`config.mk`:
```
export PLATFORM = ihp-sg13g2
export DESIGN_NAME = pad_serial_tx
export DESIGN_NICKNAME = d
export VERILOG_FILES = /design/src/rtl/pad_serial_tx.sv
export SDC_FILE = /design/constraint.sdc
export NUM_CORES = 1
export LEC_CHECK = 0
export BUFFER_PORTS_ARGS = -buffer_cell sg13g2_buf_4
export CAP_MARGIN = 40
export CORE_ASPECT_RATIO = 0.75
export CORE_MARGIN = 20
export CORE_UTILIZATION = 62
export CTS_CLUSTER_SIZE = 7
export DETAILED_ROUTE_END_ITERATION = 16
export MAX_ROUTING_LAYER = Metal4
export PLACE_DENSITY = 0.82
export SKIP_CTS_REPAIR_TIMING = 1
export SYNTH_ARGS = -nofsm -noshare
export SYNTH_HDL_FRONTEND = slang
export SYNTH_SLANG_ARGS = --single-unit
```
`constraint.sdc`:
```
create_clock -name clk -period 2 [get_ports clk]
set_clock_uncertainty 0.15 [all_clocks]
set_input_delay 0.2 -clock clk [delete_from_list [all_inputs] [get_ports clk]]
set_output_delay 0.2 -clock clk [all_outputs]
set_load 0.01 [all_outputs]
```
`src/rtl/pad_serial_tx.sv`:
```
`default_nettype none
// ============================================================================
//  Module      : pad_serial_tx
//  Description : Debounces three active-low pad buttons and sends their state
//                to the game board as an 8-bit serial frame. The frame is
//                start(0), btn0, btn1, btn2, seq0, seq1, even parity, stop(1),
//                LSB first. Every bit lasts BIT_DIV clocks. A frame is sent
//                whenever the debounced state differs from the last value
//                sent, and also after HEARTBEAT_CYCLES idle clocks.
//  Revision    : 1.0 - initial release
// ----------------------------------------------------------------------------
//  Ports
//    clk          in   1  single clock, rising edge
//    rst_n        in   1  asynchronous active-low reset
//    i_btn_n      in   3  raw active-low buttons (bit0 attack, bit1 right,
//                         bit2 left), asynchronous to clk
//    o_tx         out  1  serial line, idle high
//    o_busy       out  1  high from the first START cycle to the last STOP
//                         cycle of a frame
//    o_btn_state  out  3  debounced active-high button state
//    o_seq        out  2  sequence number of the most recently started frame
// ============================================================================
module pad_serial_tx #(
    parameter int BIT_DIV          = 434,
    parameter int DEBOUNCE_CYCLES  = 250000,
    parameter int HEARTBEAT_CYCLES = 833333
) (
    input  logic       clk,
    input  logic       rst_n,
    input  logic [2:0] i_btn_n,
    output logic       o_tx,
    output logic       o_busy,
    output logic [2:0] o_btn_state,
    output logic [1:0] o_seq
);

    // ------------------------------------------------------------------------
    // Counter widths and terminal values
    // ------------------------------------------------------------------------
    localparam int c_DIV_W = (BIT_DIV > 1)          ? $clog2(BIT_DIV)          : 1;
    localparam int c_DEB_W = (DEBOUNCE_CYCLES > 1)  ? $clog2(DEBOUNCE_CYCLES)  : 1;
    localparam int c_HB_W  = (HEARTBEAT_CYCLES > 1) ? $clog2(HEARTBEAT_CYCLES) : 1;

    localparam logic [c_DIV_W-1:0] c_DIV_LAST = c_DIV_W'(BIT_DIV - 1);
    localparam logic [c_DEB_W-1:0] c_DEB_LAST = c_DEB_W'(DEBOUNCE_CYCLES - 1);
    localparam logic [c_HB_W-1:0]  c_HB_LAST  = c_HB_W'(HEARTBEAT_CYCLES - 1);

    // Index of the last payload bit sent in DATA (btn0..btn2, seq0, seq1)
    localparam logic [2:0] c_LAST_DATA_BIT = 3'd4;

    typedef enum logic [2:0] {
        S_IDLE   = 3'd0,
        S_START  = 3'd1,
        S_DATA   = 3'd2,
        S_PARITY = 3'd3,
        S_STOP   = 3'd4
    } state_t;

    // ------------------------------------------------------------------------
    // Declarations
    // ------------------------------------------------------------------------
    logic [2:0]         r_sync1;
    logic [2:0]         r_sync2;
    logic [2:0]         w_btn_pressed;
    logic [2:0]         w_btn_state;

    state_t             r_state;
    state_t             w_state_next;
    logic               w_start_frame;
    logic               w_bit_end;

    logic [c_DIV_W-1:0] r_div_cnt;
    logic [2:0]         r_bit_idx;
    logic [6:0]         r_shift;
    logic               r_tx;
    logic               r_busy;
    logic [1:0]         r_seq;
    logic [1:0]         w_seq_next;
    logic [2:0]         r_last_sent;
    logic [c_HB_W-1:0]  r_hb_cnt;
    logic               w_hb_expired;
    logic               w_send_req;
    logic [4:0]         w_payload;
    logic               w_parity;

    // ------------------------------------------------------------------------
    // Two-flop synchronizer. Reset value 1 means "released" so no phantom
    // press is seen after reset.
    // ------------------------------------------------------------------------
    always_ff @(posedge clk or negedge rst_n) begin
        if (!rst_n) begin
            r_sync1 <= 3'b111;
            r_sync2 <= 3'b111;
        end else begin
            r_sync1 <= i_btn_n;
            r_sync2 <= r_sync1;
        end
    end

    assign w_btn_pressed = ~r_sync2;

    // ------------------------------------------------------------------------
    // Per-button debounce. The counter runs only while the synced input
    // disagrees with the accepted state; any agreement restarts it, so a
    // glitch shorter than DEBOUNCE_CYCLES never reaches the accepted state.
    // ------------------------------------------------------------------------
    for (genvar b = 0; b < 3; b++) begin : g_debounce
        logic [c_DEB_W-1:0] r_deb_cnt;
        logic               r_state_bit;

        always_ff @(posedge clk or negedge rst_n) begin
            if (!rst_n) begin
                r_deb_cnt   <= '0;
                r_state_bit <= 1'b0;
            end else if (w_btn_pressed[b] == r_state_bit) begin
                r_deb_cnt   <= '0;
            end else if (r_deb_cnt == c_DEB_LAST) begin
                r_deb_cnt   <= '0;
                r_state_bit <= w_btn_pressed[b];
            end else begin
                r_deb_cnt   <= r_deb_cnt + c_DEB_W'(1);
            end
        end

        assign w_btn_state[b] = r_state_bit;
    end

    // ------------------------------------------------------------------------
    // Send request and frame content
    // ------------------------------------------------------------------------
    assign w_hb_expired = (r_hb_cnt == c_HB_LAST);
    assign w_send_req   = (w_btn_state != r_last_sent) || w_hb_expired;
    assign w_seq_next   = r_seq + 2'd1;
    assign w_payload    = {w_seq_next, w_btn_state};
    assign w_parity     = ^w_payload;
    assign w_bit_end    = (r_div_cnt == c_DIV_LAST);

    // ------------------------------------------------------------------------
    // Frame FSM: state register
    // ------------------------------------------------------------------------
    always_ff @(posedge clk or negedge rst_n) begin
        if (!rst_n) begin
            r_state <= S_IDLE;
        end else begin
            r_state <= w_state_next;
        end
    end

    // ------------------------------------------------------------------------
    // Frame FSM: next state
    // ------------------------------------------------------------------------
    always_comb begin
        w_state_next  = r_state;
        w_start_frame = 1'b0;
        case (r_state)
            S_IDLE: begin
                if (w_send_req) begin
                    w_state_next  = S_START;
                    w_start_frame = 1'b1;
                end
            end
            S_START: begin
                if (w_bit_end) begin
                    w_state_next = S_DATA;
                end
            end
            S_DATA: begin
                if (w_bit_end && (r_bit_idx == c_LAST_DATA_BIT)) begin
                    w_state_next = S_PARITY;
                end
            end
            S_PARITY: begin
                if (w_bit_end) begin
                    w_state_next = S_STOP;
                end
            end
            S_STOP: begin
                if (w_bit_end) begin
                    w_state_next = S_IDLE;
                end
            end
            default: begin
                w_state_next = S_IDLE;
            end
        endcase
    end

    // ------------------------------------------------------------------------
    // Bit timing: r_div_cnt counts clocks inside the current bit, r_bit_idx
    // counts payload bits while in DATA.
    // ------------------------------------------------------------------------
    always_ff @(posedge clk or negedge rst_n) begin
        if (!rst_n) begin
            r_div_cnt <= '0;
            r_bit_idx <= '0;
        end else begin
            if ((r_state == S_IDLE) || w_bit_end) begin
                r_div_cnt <= '0;
            end else begin
                r_div_cnt <= r_div_cnt + c_DIV_W'(1);
            end

            if (r_state != S_DATA) begin
                r_bit_idx <= '0;
            end else if (w_bit_end) begin
                r_bit_idx <= r_bit_idx + 3'd1;
            end
        end
    end

    // ------------------------------------------------------------------------
    // Serializer. The start bit is driven directly on frame start; the
    // remaining seven bits (payload, parity, stop) sit in r_shift and are
    // shifted out at each bit boundary. Ones are shifted in, so the line
    // returns high once STOP completes.
    // ------------------------------------------------------------------------
    always_ff @(posedge clk or negedge rst_n) begin
        if (!rst_n) begin
            r_shift <= 7'h7F;
            r_tx    <= 1'b1;
            r_busy  <= 1'b0;
        end else if (w_start_frame) begin
            r_shift <= {1'b1, w_parity, w_payload};
            r_tx    <= 1'b0;
            r_busy  <= 1'b1;
        end else if ((r_state != S_IDLE) && w_bit_end) begin
            r_tx    <= r_shift[0];
            r_shift <= {1'b1, r_shift[6:1]};
            if (r_state == S_STOP) begin
                r_busy <= 1'b0;
            end
        end
    end

    // ------------------------------------------------------------------------
    // Frame bookkeeping: sequence number, last value sent and heartbeat.
    // The heartbeat counter only advances in IDLE and holds at its terminal
    // value, so an expiry raised together with a button change still
    // produces a single frame.
    // ------------------------------------------------------------------------
    always_ff @(posedge clk or negedge rst_n) begin
        if (!rst_n) begin
            r_seq       <= 2'b11;
            r_last_sent <= 3'b000;
            r_hb_cnt    <= '0;
        end else if (w_start_frame) begin
            r_seq       <= w_seq_next;
            r_last_sent <= w_btn_state;
            r_hb_cnt    <= '0;
        end else if ((r_state == S_IDLE) && !w_hb_expired) begin
            r_hb_cnt    <= r_hb_cnt + c_HB_W'(1);
        end
    end

    // ------------------------------------------------------------------------
    // Outputs
    // ------------------------------------------------------------------------
    assign o_tx        = r_tx;
    assign o_busy      = r_busy;
    assign o_btn_state = w_btn_state;
    assign o_seq       = r_seq;

endmodule
`default_nettype wire
```
# Word level (Yosys, flattened, before mapping)
# Cells that the tools add are included.
op_classes:
  add_sub_neg: 7
  multipliers: 0
  div_mod_pow: 0
  order_cmp: 0
  n_eq_ne: 20
  shift: 0
  n_mux: 26
  bitwise: 4
  reduce_logical: 18
op_table:
  columns: ["cell", "count"]
  rows:
  - ["two-way mux 18 bit", 6]
  - ["adder 18 x 1 -> 18 bit (second input constant)", 3]
  - ["== test 18 bit (second input constant)", 3]
  - ["two-way mux 20 bit", 2]
  - ["two-way mux 3 bit", 7]
  - ["adder 20 x 1 -> 20 bit (second input constant)", 1]
  - ["== test 20 bit (second input constant)", 1]
  - ["one-hot mux 3 bit (5 select lines)", 1]
  - ["two-way mux 7 bit", 2]
  - ["!= test 2 bit (second input constant)", 5]
  - ["adder 9 x 1 -> 9 bit (second input constant)", 1]
  - ["== test 9 bit (second input constant)", 1]
  - ["two-way mux 9 bit", 1]
  - ["AND reduction 2 bit", 4]
  - ["nonzero test 2 bit", 4]
  - ["two-way mux 1 bit", 7]
  - ["== test 3 x 2 -> 1 bit (second input constant)", 2]
  - ["== test 3 bit (second input constant)", 2]
  - ["AND reduction 5 bit", 1]
  - ["parity 5 bit", 1]
  - ["adder 3 x 1 -> 3 bit (second input constant)", 1]
  - ["== test 1 bit", 3]
  - ["== test 3 x 1 -> 1 bit (second input constant)", 1]
  - ["logical AND 1 bit", 3]
  - ["9 further kinds", 12]
word_totals:
  ff_bits: 112
  latchBits: 0
  ramBits: 0
  mem_bits_ro: 0
  inputBits: 5
  elab_cells: 92
  mem_count: 0

# Logic depth before layout (Yosys ltp)
# Gate-level depths: netlist of the first run.
depth:
  ltp_word: 6
  depth_mapped: 8

# Least setup slack after synthesis of the first run
# OpenSTA, ideal clock, no wires.
synth_timing:
  path_type: "register to register"
  start: "register r_hb_cnt[4]"
  end: "register r_last_sent[2]"
  setup_ns: 0.122
  t_arrival_ns: 1.143
  path_slack_ns: 0.585
  stages_incl_launch_ff: 9
  n_path_buf: 3
  synth_period_minus_slack_ns: 1.415
  path_cell_list: "dfrbpq_1 > buf_2 > and2_1 > nand4_1 > or4_1 > buf_4 > a21oi_1 > buf_4 > mux2_1"
synth_between:
  elab_chain_cells: 4
synth_lines:
  columns: ["element", "line", "text"]
  rows:
  - ["start, declared", "80", "logic [c_HB_W-1:0] r_hb_cnt;"]
  - ["start signal, assigned", "251", "r_hb_cnt <= r_hb_cnt + c_HB_W'(1);"]
  - ["== test 20 bit", "131", "assign w_hb_expired = (r_hb_cnt == c_HB_LAST);"]
  - ["logical OR 1 bit", "132", "assign w_send_req = (w_btn_state != r_last_sent) || w_hb_expired;"]
  - ["two-way mux 1 bit", "157", "if (w_send_req) begin"]
  - ["two-way mux 1 bit", "155", "case (r_state)"]
  - ["end signal, assigned", "248", "r_last_sent <= w_btn_state;"]
  - ["end, declared", "79", "logic [2:0] r_last_sent;"]
# No other way between the ends.
# A chain may end at the register's enable or synchronous reset.

# Worst setup path after layout of the first run
layout_timing:
  start: "register r_state[2]"
  end: "register r_shift[3]"
layout_between:
  elab_chain_cells: 3
  elab_cells_between_ends: 6
  classes_between: "mux (2); reduce/logical (4)"
layout_lines:
  columns: ["element", "line", "text"]
  rows:
  - ["start, declared", "67", "state_t r_state;"]
  - ["start signal, assigned", "145", "r_state <= w_state_next;"]
  - ["zero test 3 bit or nonzero test 3 bit (tied branches)", "155, 226", null]
  - ["two-way mux 1 bit or logical AND 1 bit (tied branches)", "155, 226", null]
  - ["two-way mux 7 bit or nonzero test 2 bit (tied branches)", null, null]
  - ["end signal, assigned", "223", "r_shift <= {1'b1, w_parity, w_payload};"]
  - ["end signal, assigned", "228", "r_shift <= {1'b1, r_shift[6:1]};"]
  - ["end, declared", "74", "logic [6:0] r_shift;"]
# Parallel ways exist; a longest one is shown, timed or not.

==> summary.txt, run 1 <==
Run status
  • Status: finished with violations
  • Failing checks: max-fanout violations

Routing
  • Final Routed Wirelength: 15900 µm
  • DRT Pass-1 Iters: 4
  • DR vias/cell: about 6.8
  • DRC Markers: 0
  • Vias: between 4k and 5k
  • Final ANT Viol Nets: 0
  • Drt wl/cell: roughly 25 µm
  • Iteration-0 DRC Markers: 281

CTS
  • Clk buf depth: 2
  • Num CTS Buffers: 17
  • Clock Sinks: 111
  • TritonCTS clock tree: built
  • # H-tree levels: 4
  • Reg clk slew, reported paths: ~0.030 ns
  • Root Buffer: buf_8
  • Clock Latency Late Sink: 0.30 ns

Min path
  • HP Class: reg -> reg
  • Min-delay src: r_sync1[1]$_DFF_PN1_

Floorplan
  • Die ar.: 0.0288 mm²
  • Tap Cells: 0
  • IO Pins: 12
  • Row count: 28
  • Chip Height: 152 µm
  • DIE WIDTH: about 190 µm
  • Initial Utilization: 65.8%
  • Core area: 0.0157 mm²

Worst setup path
  • CP Max Fanout: 8
  • Worst stage delay on the critical path: ~0.44 ns
  • Worst path bufs/invs: 0
  • Worst Path Arrival: 1.76 ns
  • CP startpoint kind: flop
  • Required @ worst endpoint: 1.99 ns
  • Worst Setup Path Type: reg -> reg
  • R2r startpoint: r_state[2]$_DFFE_PN0P_
  • CP Capture Type: flop
  • Critical-path top delay cell: nor3_1
  • Cell family contributing the most delay on the critical path: simple AND/OR/NAND/NOR gates
  • Critical path origin: r_state[2]$_DFFE_PN0P_
  • Worst-path cell chain: nor3_1 -> or2_1 -> o21ai_1 -> a221oi_1

Global route
  • Gr usage total: a little over a tenth
  • Antenna violations before repair: 0
  • Vias in the first global route: ~4.4k
  • First-pass GRT wire length: about 27000 µm
  • Grt ovf: 0
  • Largest net degree at the start of global routing: 17

Power and ir drop
  • Internal power: 0.00424 W
  • Peak supply drop: between 2000 and 3000 µV
  • Sequential power share: 61.7%
  • Clock share of power: a little under two fifths
  • Sw frac: a little over an eighth
  • Pwr dens: 438 mW/mm²
  • Lkg Pwr: ~360 nW
  • Logic pwr share: roughly 1.4%
  • NetSw: around 0.00067 W

Yosys
  • Post-Synthesis Cells: around 600
  • Syn Area/Cell: roughly 17 µm²
  • Post-synthesis register bit count: ~110
  • Sequential area share after synthesis: roughly 53%
  • Ys Warns: 1
  • Net Count, Synth: a little over 600
  • Mapped cell area: a little over 0.01 mm²
  • Top FF cell, synth: dfrbpq_1
  • Synth cell types: 30

STA
  • Max-fanout violation count: 1
  • Tcrit/Tclk final: 88.3%
  • RSZ-0062 raised after global routing: no
  • Final Max Slew Viols: 0
  • Sum of negative setup slack: 0 ns
  • Fmax: ~0.57 GHz
  • Tightest Pin Transition: 0.497 ns
  • Setup-failing EPs final: 0
  • Final worst slack: approximately 0.23 ns
  • Final Hold Fails: 0
  • Clock period minus worst slack: 1.77 ns
  • Rel. slew slack: between 80 and 90%

Placed design
  • Post-Place Cells: between 600 and 700
  • Final GP Congestion: approximately 0.57
  • I/O Buffers: 11
  • DP Area: a little over 0.01 mm²
  • Post-place setup slack: about 0.26 ns
  • HPWL Detailed: ~11000 µm

Layout
  • # diodes: 0
  • Final nets: 639
  • Fillers: approximately 670
  • Finished Layout Cells: 633
  • Area growth, synth to finish: 8.11%
  • Share of layout cells above drive strength 1: about 5.2%
  • Fin area: between 0.01 and 0.015 mm²

Run
  • Max_cap viols: 0
-- worst reg2reg max path: stages, from the launching register on --
cell and delay, ns:
dfrbpq_1 0.24, nor3_1 0.44, or2_1 0.30, o21ai_1 0.28, a221oi_1 0.20
-- power by group through the flow --
stage | clock network [W] | logic [W] | registers (W)
floorplan | 0 | 0.0000233 | 0.00305
global placement | 0 | 0.0000638 | 0.00305
detailed placement | 0 | 0.0000662 | 0.00305
CTS | 0.00183 | 0.0000667 | 0.00302
global route | 0.00189 | 0.0000775 | 0.00303
finish | 0.00181 | 0.0000702 | 0.00303
-- metal layers --
layer   track usage (%)  wire length (µm)  vias to the layer above
Metal1                -                 -                     2187
Metal2             19.4              8300                     1955
Metal3             12.1              6910                      150
Metal4           0.0767               669                        0
Metal5                -                 0                        -
-- cells in the final DEF, fill, tap and decap left out --
cell type and n:
a21o_1 2, a21oi_1 12, a221oi_1 7, and2_1 11
and3_1 5, and4_1 7, buf_1 45, buf_16 16
buf_2 1, buf_4 11, buf_8 1, dfrbpq_1 111
dlygate4sd3_1 3, inv_1 35, mux2_1 7, nand2_1 55
nand2b_1 4, nand3_1 45, nand3b_1 1, nand4_1 43
nor2_1 78, nor2b_1 4, nor3_1 9, nor3_2 1
nor4_1 10, nor4_2 3, o21ai_1 9, or2_1 6
or3_1 5, or4_1 16, xnor2_1 31, xor2_1 39
-- kinds of logic (layout without fill, tap and decap cells) --
logic type      after synthesis  after routing  share of synthesized area (%)
buf+inv                      82            112                           6.22
xor+xnor                     70             70                           9.81
simple gates                303            303                           27.2
flops                       111            111                           52.5
compound gates               30             30                           3.07
mux                           7              7                           1.23
-- cells in the mapped netlist (5+ instances only) --
master	n	area (µm²)
buf_2	13	118
inv_1	34	185
nor2_1	78	566
nand2_1	55	399
nor3_1	9	81.6
and2_1	11	99.8
nand3_1	45	408
and3_1	5	63.5
or4_1	16	232
dfrbpq_1	111	5440
mux2_1	7	127
nor4_1	10	109
buf_1	28	203
nand4_1	43	468
a221oi_1	7	102
a21oi_1	12	109
and4_1	7	102
or2_1	6	54.4
or3_1	5	63.5
xnor2_1	31	450
o21ai_1	9	81.6
xor2_1	39	566
-- through the flow --
stage          utilization, %  hold slack (ns)  power, W
2_1_floorplan               -           0.0336   0.00307
5_1_grt                  71.1           0.0465   0.00500
3_3_place_gp             66.0           0.0339   0.00312
6_report                 71.1           0.0430   0.00490
3_5_place_dp             66.0           0.0364   0.00312
4_1_cts                  70.8           -0.139   0.00492
-- worst paths after layout --
path	end	slack, ns	cells after the start
max reg2reg	r_shift[3]$_DFFE_PN1P_	0.23	4
min reg2reg	r_sync2[1]$_DFF_PN1_	0.04	0
max in group asynchronous	r_hb_cnt[4]$_DFFE_PN0P_	1.19	3
max	r_shift[3]$_DFFE_PN1P_	0.23	4
min in group asynchronous	r_sync2[2]$_DFF_PN1_	0.08	2
min	r_sync2[1]$_DFF_PN1_	0.04	0
-- sequential cells by signal (all words and copies together), names as in the netlist --
signal / flops
r_shift: 6
o_seq: 2
g_debounce.r_deb_cnt: 54
r_sync2: 3
o_tx: 1
g_debounce.r_state_bit: 3
r_hb_cnt: 20
r_state: 3
r_bit_idx: 3
o_busy: 1
r_sync1: 3
r_div_cnt: 9
r_last_sent: 3
-- cell type report --
type	instances	area (µm²)	share of cell area, %
clock inverter	1	5.44	0.0486
timing repair buffer	60	544	4.86
multi-input combinational	410	4270	38.2
clock buffer	17	749	6.69
inverter	34	185	1.65
sequential	111	5440	48.6
No activity file was read; power rests on OpenSTA's default activity.
==> inputs of run 2 (changes only) <==
--- a/config.mk
+++ b/config.mk
@@ -5,11 +5,13 @@
 export SDC_FILE = /design/constraint.sdc
 export NUM_CORES = 1
 export LEC_CHECK = 0
+export ABC_AREA = 1
 export BUFFER_PORTS_ARGS = -buffer_cell sg13g2_buf_4
 export CAP_MARGIN = 40
 export CORE_ASPECT_RATIO = 0.75
 export CORE_MARGIN = 20
-export CORE_UTILIZATION = 62
+export CORE_UTILIZATION = 61
+export CTS_BUF_LIST = sg13g2_buf_16
 export CTS_CLUSTER_SIZE = 7
 export DETAILED_ROUTE_END_ITERATION = 16
 export MAX_ROUTING_LAYER = Metal4
==> summary.txt, run 2 <==
CTS
  • TritonCTS clock tree: built
  • Clock Latency Late Sink: 0.21 ns (-0.09 ns)
  • # H-tree levels: 4 (unchanged)
  • Num CTS Buffers: 17 (unchanged)
  • Clock Sinks: 111 (unchanged)
  • Reg clk slew, reported paths: 0.03 ns (about the same)
  • Clk buf depth: 2 (unchanged)
  • Root Buffer: buf_16

Worst setup path
  • CP startpoint kind: flop
  • Cell mode on critical path: nand2_2
  • CP Capture Type: flop
  • Reg2reg end: g_debounce[2].r_deb_cnt[17]$_DFF_PN0_
  • CP Max Fanout: 5 (-3)
  • Cell family contributing the most delay on the critical path: simple AND/OR/NAND/NOR gates
  • Worst path bufs/invs: 2 (+2)
  • Required @ worst endpoint: 1.93 ns (-0.06 ns)
  • Worst stage delay on the critical path: 0.20 ns (-0.24 ns)
  • Reg2reg path depth: 14 (+10)
  • Critical-path top delay cell: nor4_2
  • Worst-path cell chain: nand2_1 -> inv_1 -> nand2_1 -> nor2b_2 -> nand2_2 -> nor3_2 -> and2_2 -> nand2_2 -> nor4_2 -> nand2_2 -> nor2b_2 -> buf_1 -> a21oi_1 -> nor3_1
  • Worst Path Arrival: 1.84 ns (+0.08 ns)
  • R2r startpoint: g_debounce[2].r_deb_cnt[0]$_DFF_PN0_
  • R2R Setup Slk: 0.09 ns (-0.14 ns)
  • Worst Setup Path Type: reg -> reg

Yosys
  • Top FF cell, synth: dfrbpq_1
  • Largest family of logic cells by synthesized area: simple AND/OR/NAND/NOR gates
  • Synth top area share: 57.5% (+5.0 points)
  • Post-synthesis simple-gate area fraction: 27.9% (+0.68 points)
  • Area leader, netlist: dfrbpq_1
  • Sequential area share after synthesis: 57.5% (+5.0 points)
  • Net Count, Synth: 593 (-2.5%)
  • Most frequent cells after synthesis: 111 x dfrbpq_1, 98 x inv_1, 89 x nor2_1, 69 x nor3_1, 52 x nand2_1
  • Synth cell types: 29 (-3.3%)
  • Post-Synthesis Cells: 588 (-2.5%)
  • Synth top area cells: dfrbpq_1 57%, nor2_1 6.8%, nor3_1 6.6%
  • Count leader, synth: dfrbpq_1
  • Mapped cell area: 0.00946 mm² (-8.6%)
  • Syn Area/Cell: 16.1 µm² (-6.3%)
  • Ys Warns: 1 (unchanged)
  • Post-synthesis register bit count: 111 (unchanged)
  • XOR/XNOR Fraction of Synth Area: 2.45% (-7.4 points)
  • Compound-Gate Fraction of Synth Area: 4.41% (+1.3 points)
  • Mux cell area share after synthesis: 0.767% (-0.46 points)

STA
  • Clock period minus worst slack: 1.91 ns (+0.144 ns)
  • Sum of negative setup slack: 0 ns (unchanged)
  • Rel. slew slack: 90.3% (+10 points)
  • Final Max Slew Viols: 0 (unchanged)
  • Tightest Pin Transition: 0.243 ns (-0.254 ns)
  • Final Hold Fails: 0 (unchanged)
  • Fmax: 0.524 GHz (-7.5%)
  • Max-fanout violation count: 1 (unchanged)
  • Tcrit/Tclk final: 95.5% (+7.2 points)
  • RSZ-0062 raised after global routing: yes
  • Setup-failing EPs final: 0 (unchanged)

Power and ir drop
  • Sw frac: 13.3% (-0.35 points)
  • Sequential power share: 61.4% (-0.3 points)
  • Pwr dens: 459 mW/mm² (+4.7%)
  • Internal power: 0.00426 W (+0.64%)
  • NetSw: 0.000653 W (-2.3%)
  • Design Power: 0.00492 W (+0.24%)
  • Logic pwr share: 1.4% (about the same)
  • Clock share of power: 37.2% (+0.3 points)
  • Peak supply drop: 7260 µV (+150%)
  • Lkg Pwr: 321 nW (-9.8%)

Global route
  • First-pass GRT wire length: 22900 µm (-15%)
  • Largest net degree at the start of global routing: 17 (unchanged)
  • Vias in the first global route: 4035 (-8.5%)
  • Grt ovf: 0 (unchanged)
  • Gr usage total: 9.84% (-0.82 points)
  • Antenna violations before repair: 0 (unchanged)

Placed design
  • Post-Place Cells: 622 (+1.6%)
  • Final GP Congestion: 0.576 (+0.40%)
  • I/O Buffers: 11 (unchanged)
  • HPWL Detailed: 10100 µm (-12%)

Run
  • Max_cap viols: 0 (unchanged)

Routing
  • Final ANT Viol Nets: 0 (unchanged)
  • Drt wl/cell: 21.1 µm (-16%)
  • Final Routed Wirelength: 13800 µm (-13%)
  • DRC Markers: 0 (unchanged)
  • DRT Pass-1 Iters: 4 (unchanged)
  • DR vias/cell: 6.02 (-11%)
  • Iteration-0 DRC Markers: 265 (-5.7%)
  • Vias: 3942 (-8.2%)

Floorplan
  • DIE WIDTH: 184 µm (-2.9%)
  • Initial Utilization: 64.6% (-1.1 points)
  • Row count: 27 (-3.6%)
  • Chip Height: 148 µm (-2.7%)
  • Tap Cells: 0 (unchanged)
  • Core area: 0.0146 mm² (-7.0%)
  • IO Pins: 12 (unchanged)
  • Die ar.: 0.0272 mm² (-5.5%)

Layout
  • Final nets: 661 (+3.4%)
  • Finished Core Util: 73.2% (+2.1 points)
  • # diodes: 0 (unchanged)
  • Max reg flops: 54 (unchanged)
  • Reg with most FFs: g_debounce.r_deb_cnt
  • Finished Layout Cells: 655 (+3.5%)
  • Regs by FF count: g_debounce.r_deb_cnt: 54 flops, r_hb_cnt: 20 flops, r_div_cnt: 9 flops
  • Area growth, synth to finish: 13.2%
  • Commonest cells after routing, fill and taps aside: 111 x dfrbpq_1, 99 x inv_1, 89 x nor2_1, 69 x nor3_1, 48 x nand2_1
  • Leading cell type in the layout, fill and taps excluded: dfrbpq_1
  • Share of layout cells above drive strength 1: 10.7% (+5.5 points)
  • Fillers: 599 (-10%)

Run status
  • Status: finished with violations
  • Failing checks: max-fanout violations

Min path
  • HP Class: in -> async
run 2: cell count changes after synthesis, sizes merged, moves of 7 or more:
cell,change
nor2,+14
o21ai,+19
nor3,+63
xnor2,-18
xor2,-36
nand2,+8
nand4,-33
nand3,-24
buf,-34
or4,-16
and2,-10
nor2b,+14
and4,-7
inv,+66
run 2: cells by family (layout without fill, tap and decap cells):
family                    after synthesis  count (layout)
DFF                                   111             111
buffers and inverters                 114             181
and+or+nand+nor                       298             298
xor gates and xnor gates               16              16
AOI/OAI and AO/OA                      45              45
muxes                                   4               4
run 2: layout make-up:
cell class / count / area (µm²) / share of cell area (%)
flip-flops and latches: 111 / 5440 / 50.7
multi-input cells: 363 / 3370 / 31.5
clock buffers: 17 / 771 / 7.20
repair buffers: 63 / 570 / 5.32
inverters: 100 / 559 / 5.22
clock inverters: 1 / 5.44 / 0.0508
run 2: metrics by stage:
stage,area (µm²),hold WS [ns],worst slack (ns)
3_5_place_dp,9790,0.0365,0.109
3_3_place_gp,9790,0.0365,0.219
5_1_grt,10700,0.0262,-0.102
6_report,10700,0.0373,0.0910
2_1_floorplan,9460,0.0336,0.335
4_1_cts,10600,-0.0609,0.0866
run 2: routing by layer:
layer | vias to the layer above | track usage, % | wire length (µm)
Metal3 | 65 | 11.0 | 6000
Metal2 | 1767 | 18.2 | 7500
Metal5 | - | - | 0
Metal4 | 0 | 0 | 316
Metal1 | 2110 | - | -
run 2: worst max-delay path by stage:
stage / start / end / slack, ns / cells after the start
2_1_floorplan: r_hb_cnt[2]$_DFFE_PN0P_ / r_hb_cnt[19]$_DFFE_PN0P_ / 0.34 / 11
3_3_place_gp: r_hb_cnt[3]$_DFFE_PN0P_ / r_hb_cnt[19]$_DFFE_PN0P_ / 0.22 / 11
3_5_place_dp: g_debounce[0].r_deb_cnt[0]$_DFF_PN0_ / g_debounce[0].r_deb_cnt[17]$_DFF_PN0_ / 0.11 / 16
4_1_cts: g_debounce[1].r_deb_cnt[0]$_DFF_PN0_ / g_debounce[1].r_deb_cnt[17]$_DFF_PN0_ / 0.09 / 12
5_1_grt: g_debounce[2].r_deb_cnt[0]$_DFF_PN0_ / g_debounce[2].r_deb_cnt[15]$_DFF_PN0_ / -0.10 / 15
6_report: g_debounce[2].r_deb_cnt[0]$_DFF_PN0_ / g_debounce[2].r_deb_cnt[17]$_DFF_PN0_ / 0.09 / 14
run 2: worst register-to-register path, stage by stage, from the launching register on:
cell	delay, ns
dfrbpq_1	0.19
nand2_1	0.06
inv_1	0.06
nand2_1	0.08
nor2b_2	0.10
nand2_2	0.09
nor3_2	0.11
and2_2	0.16
nand2_2	0.08
nor4_2	0.21
nand2_2	0.10
nor2b_2	0.11
buf_1	0.11
a21oi_1	0.06
nor3_1	0.10
run 2: power by group through the flow:
stage | Combinational (W) | Clock (W) | Sequential, W
after floorplan | 0.0000180 | 0 | 0.00304
after global placement | 0.0000627 | 0 | 0.00304
after detailed placement | 0.0000650 | 0 | 0.00304
after CTS | 0.0000657 | 0.00185 | 0.00302
after global routing | 0.0000761 | 0.00192 | 0.00302
final | 0.0000686 | 0.00183 | 0.00302
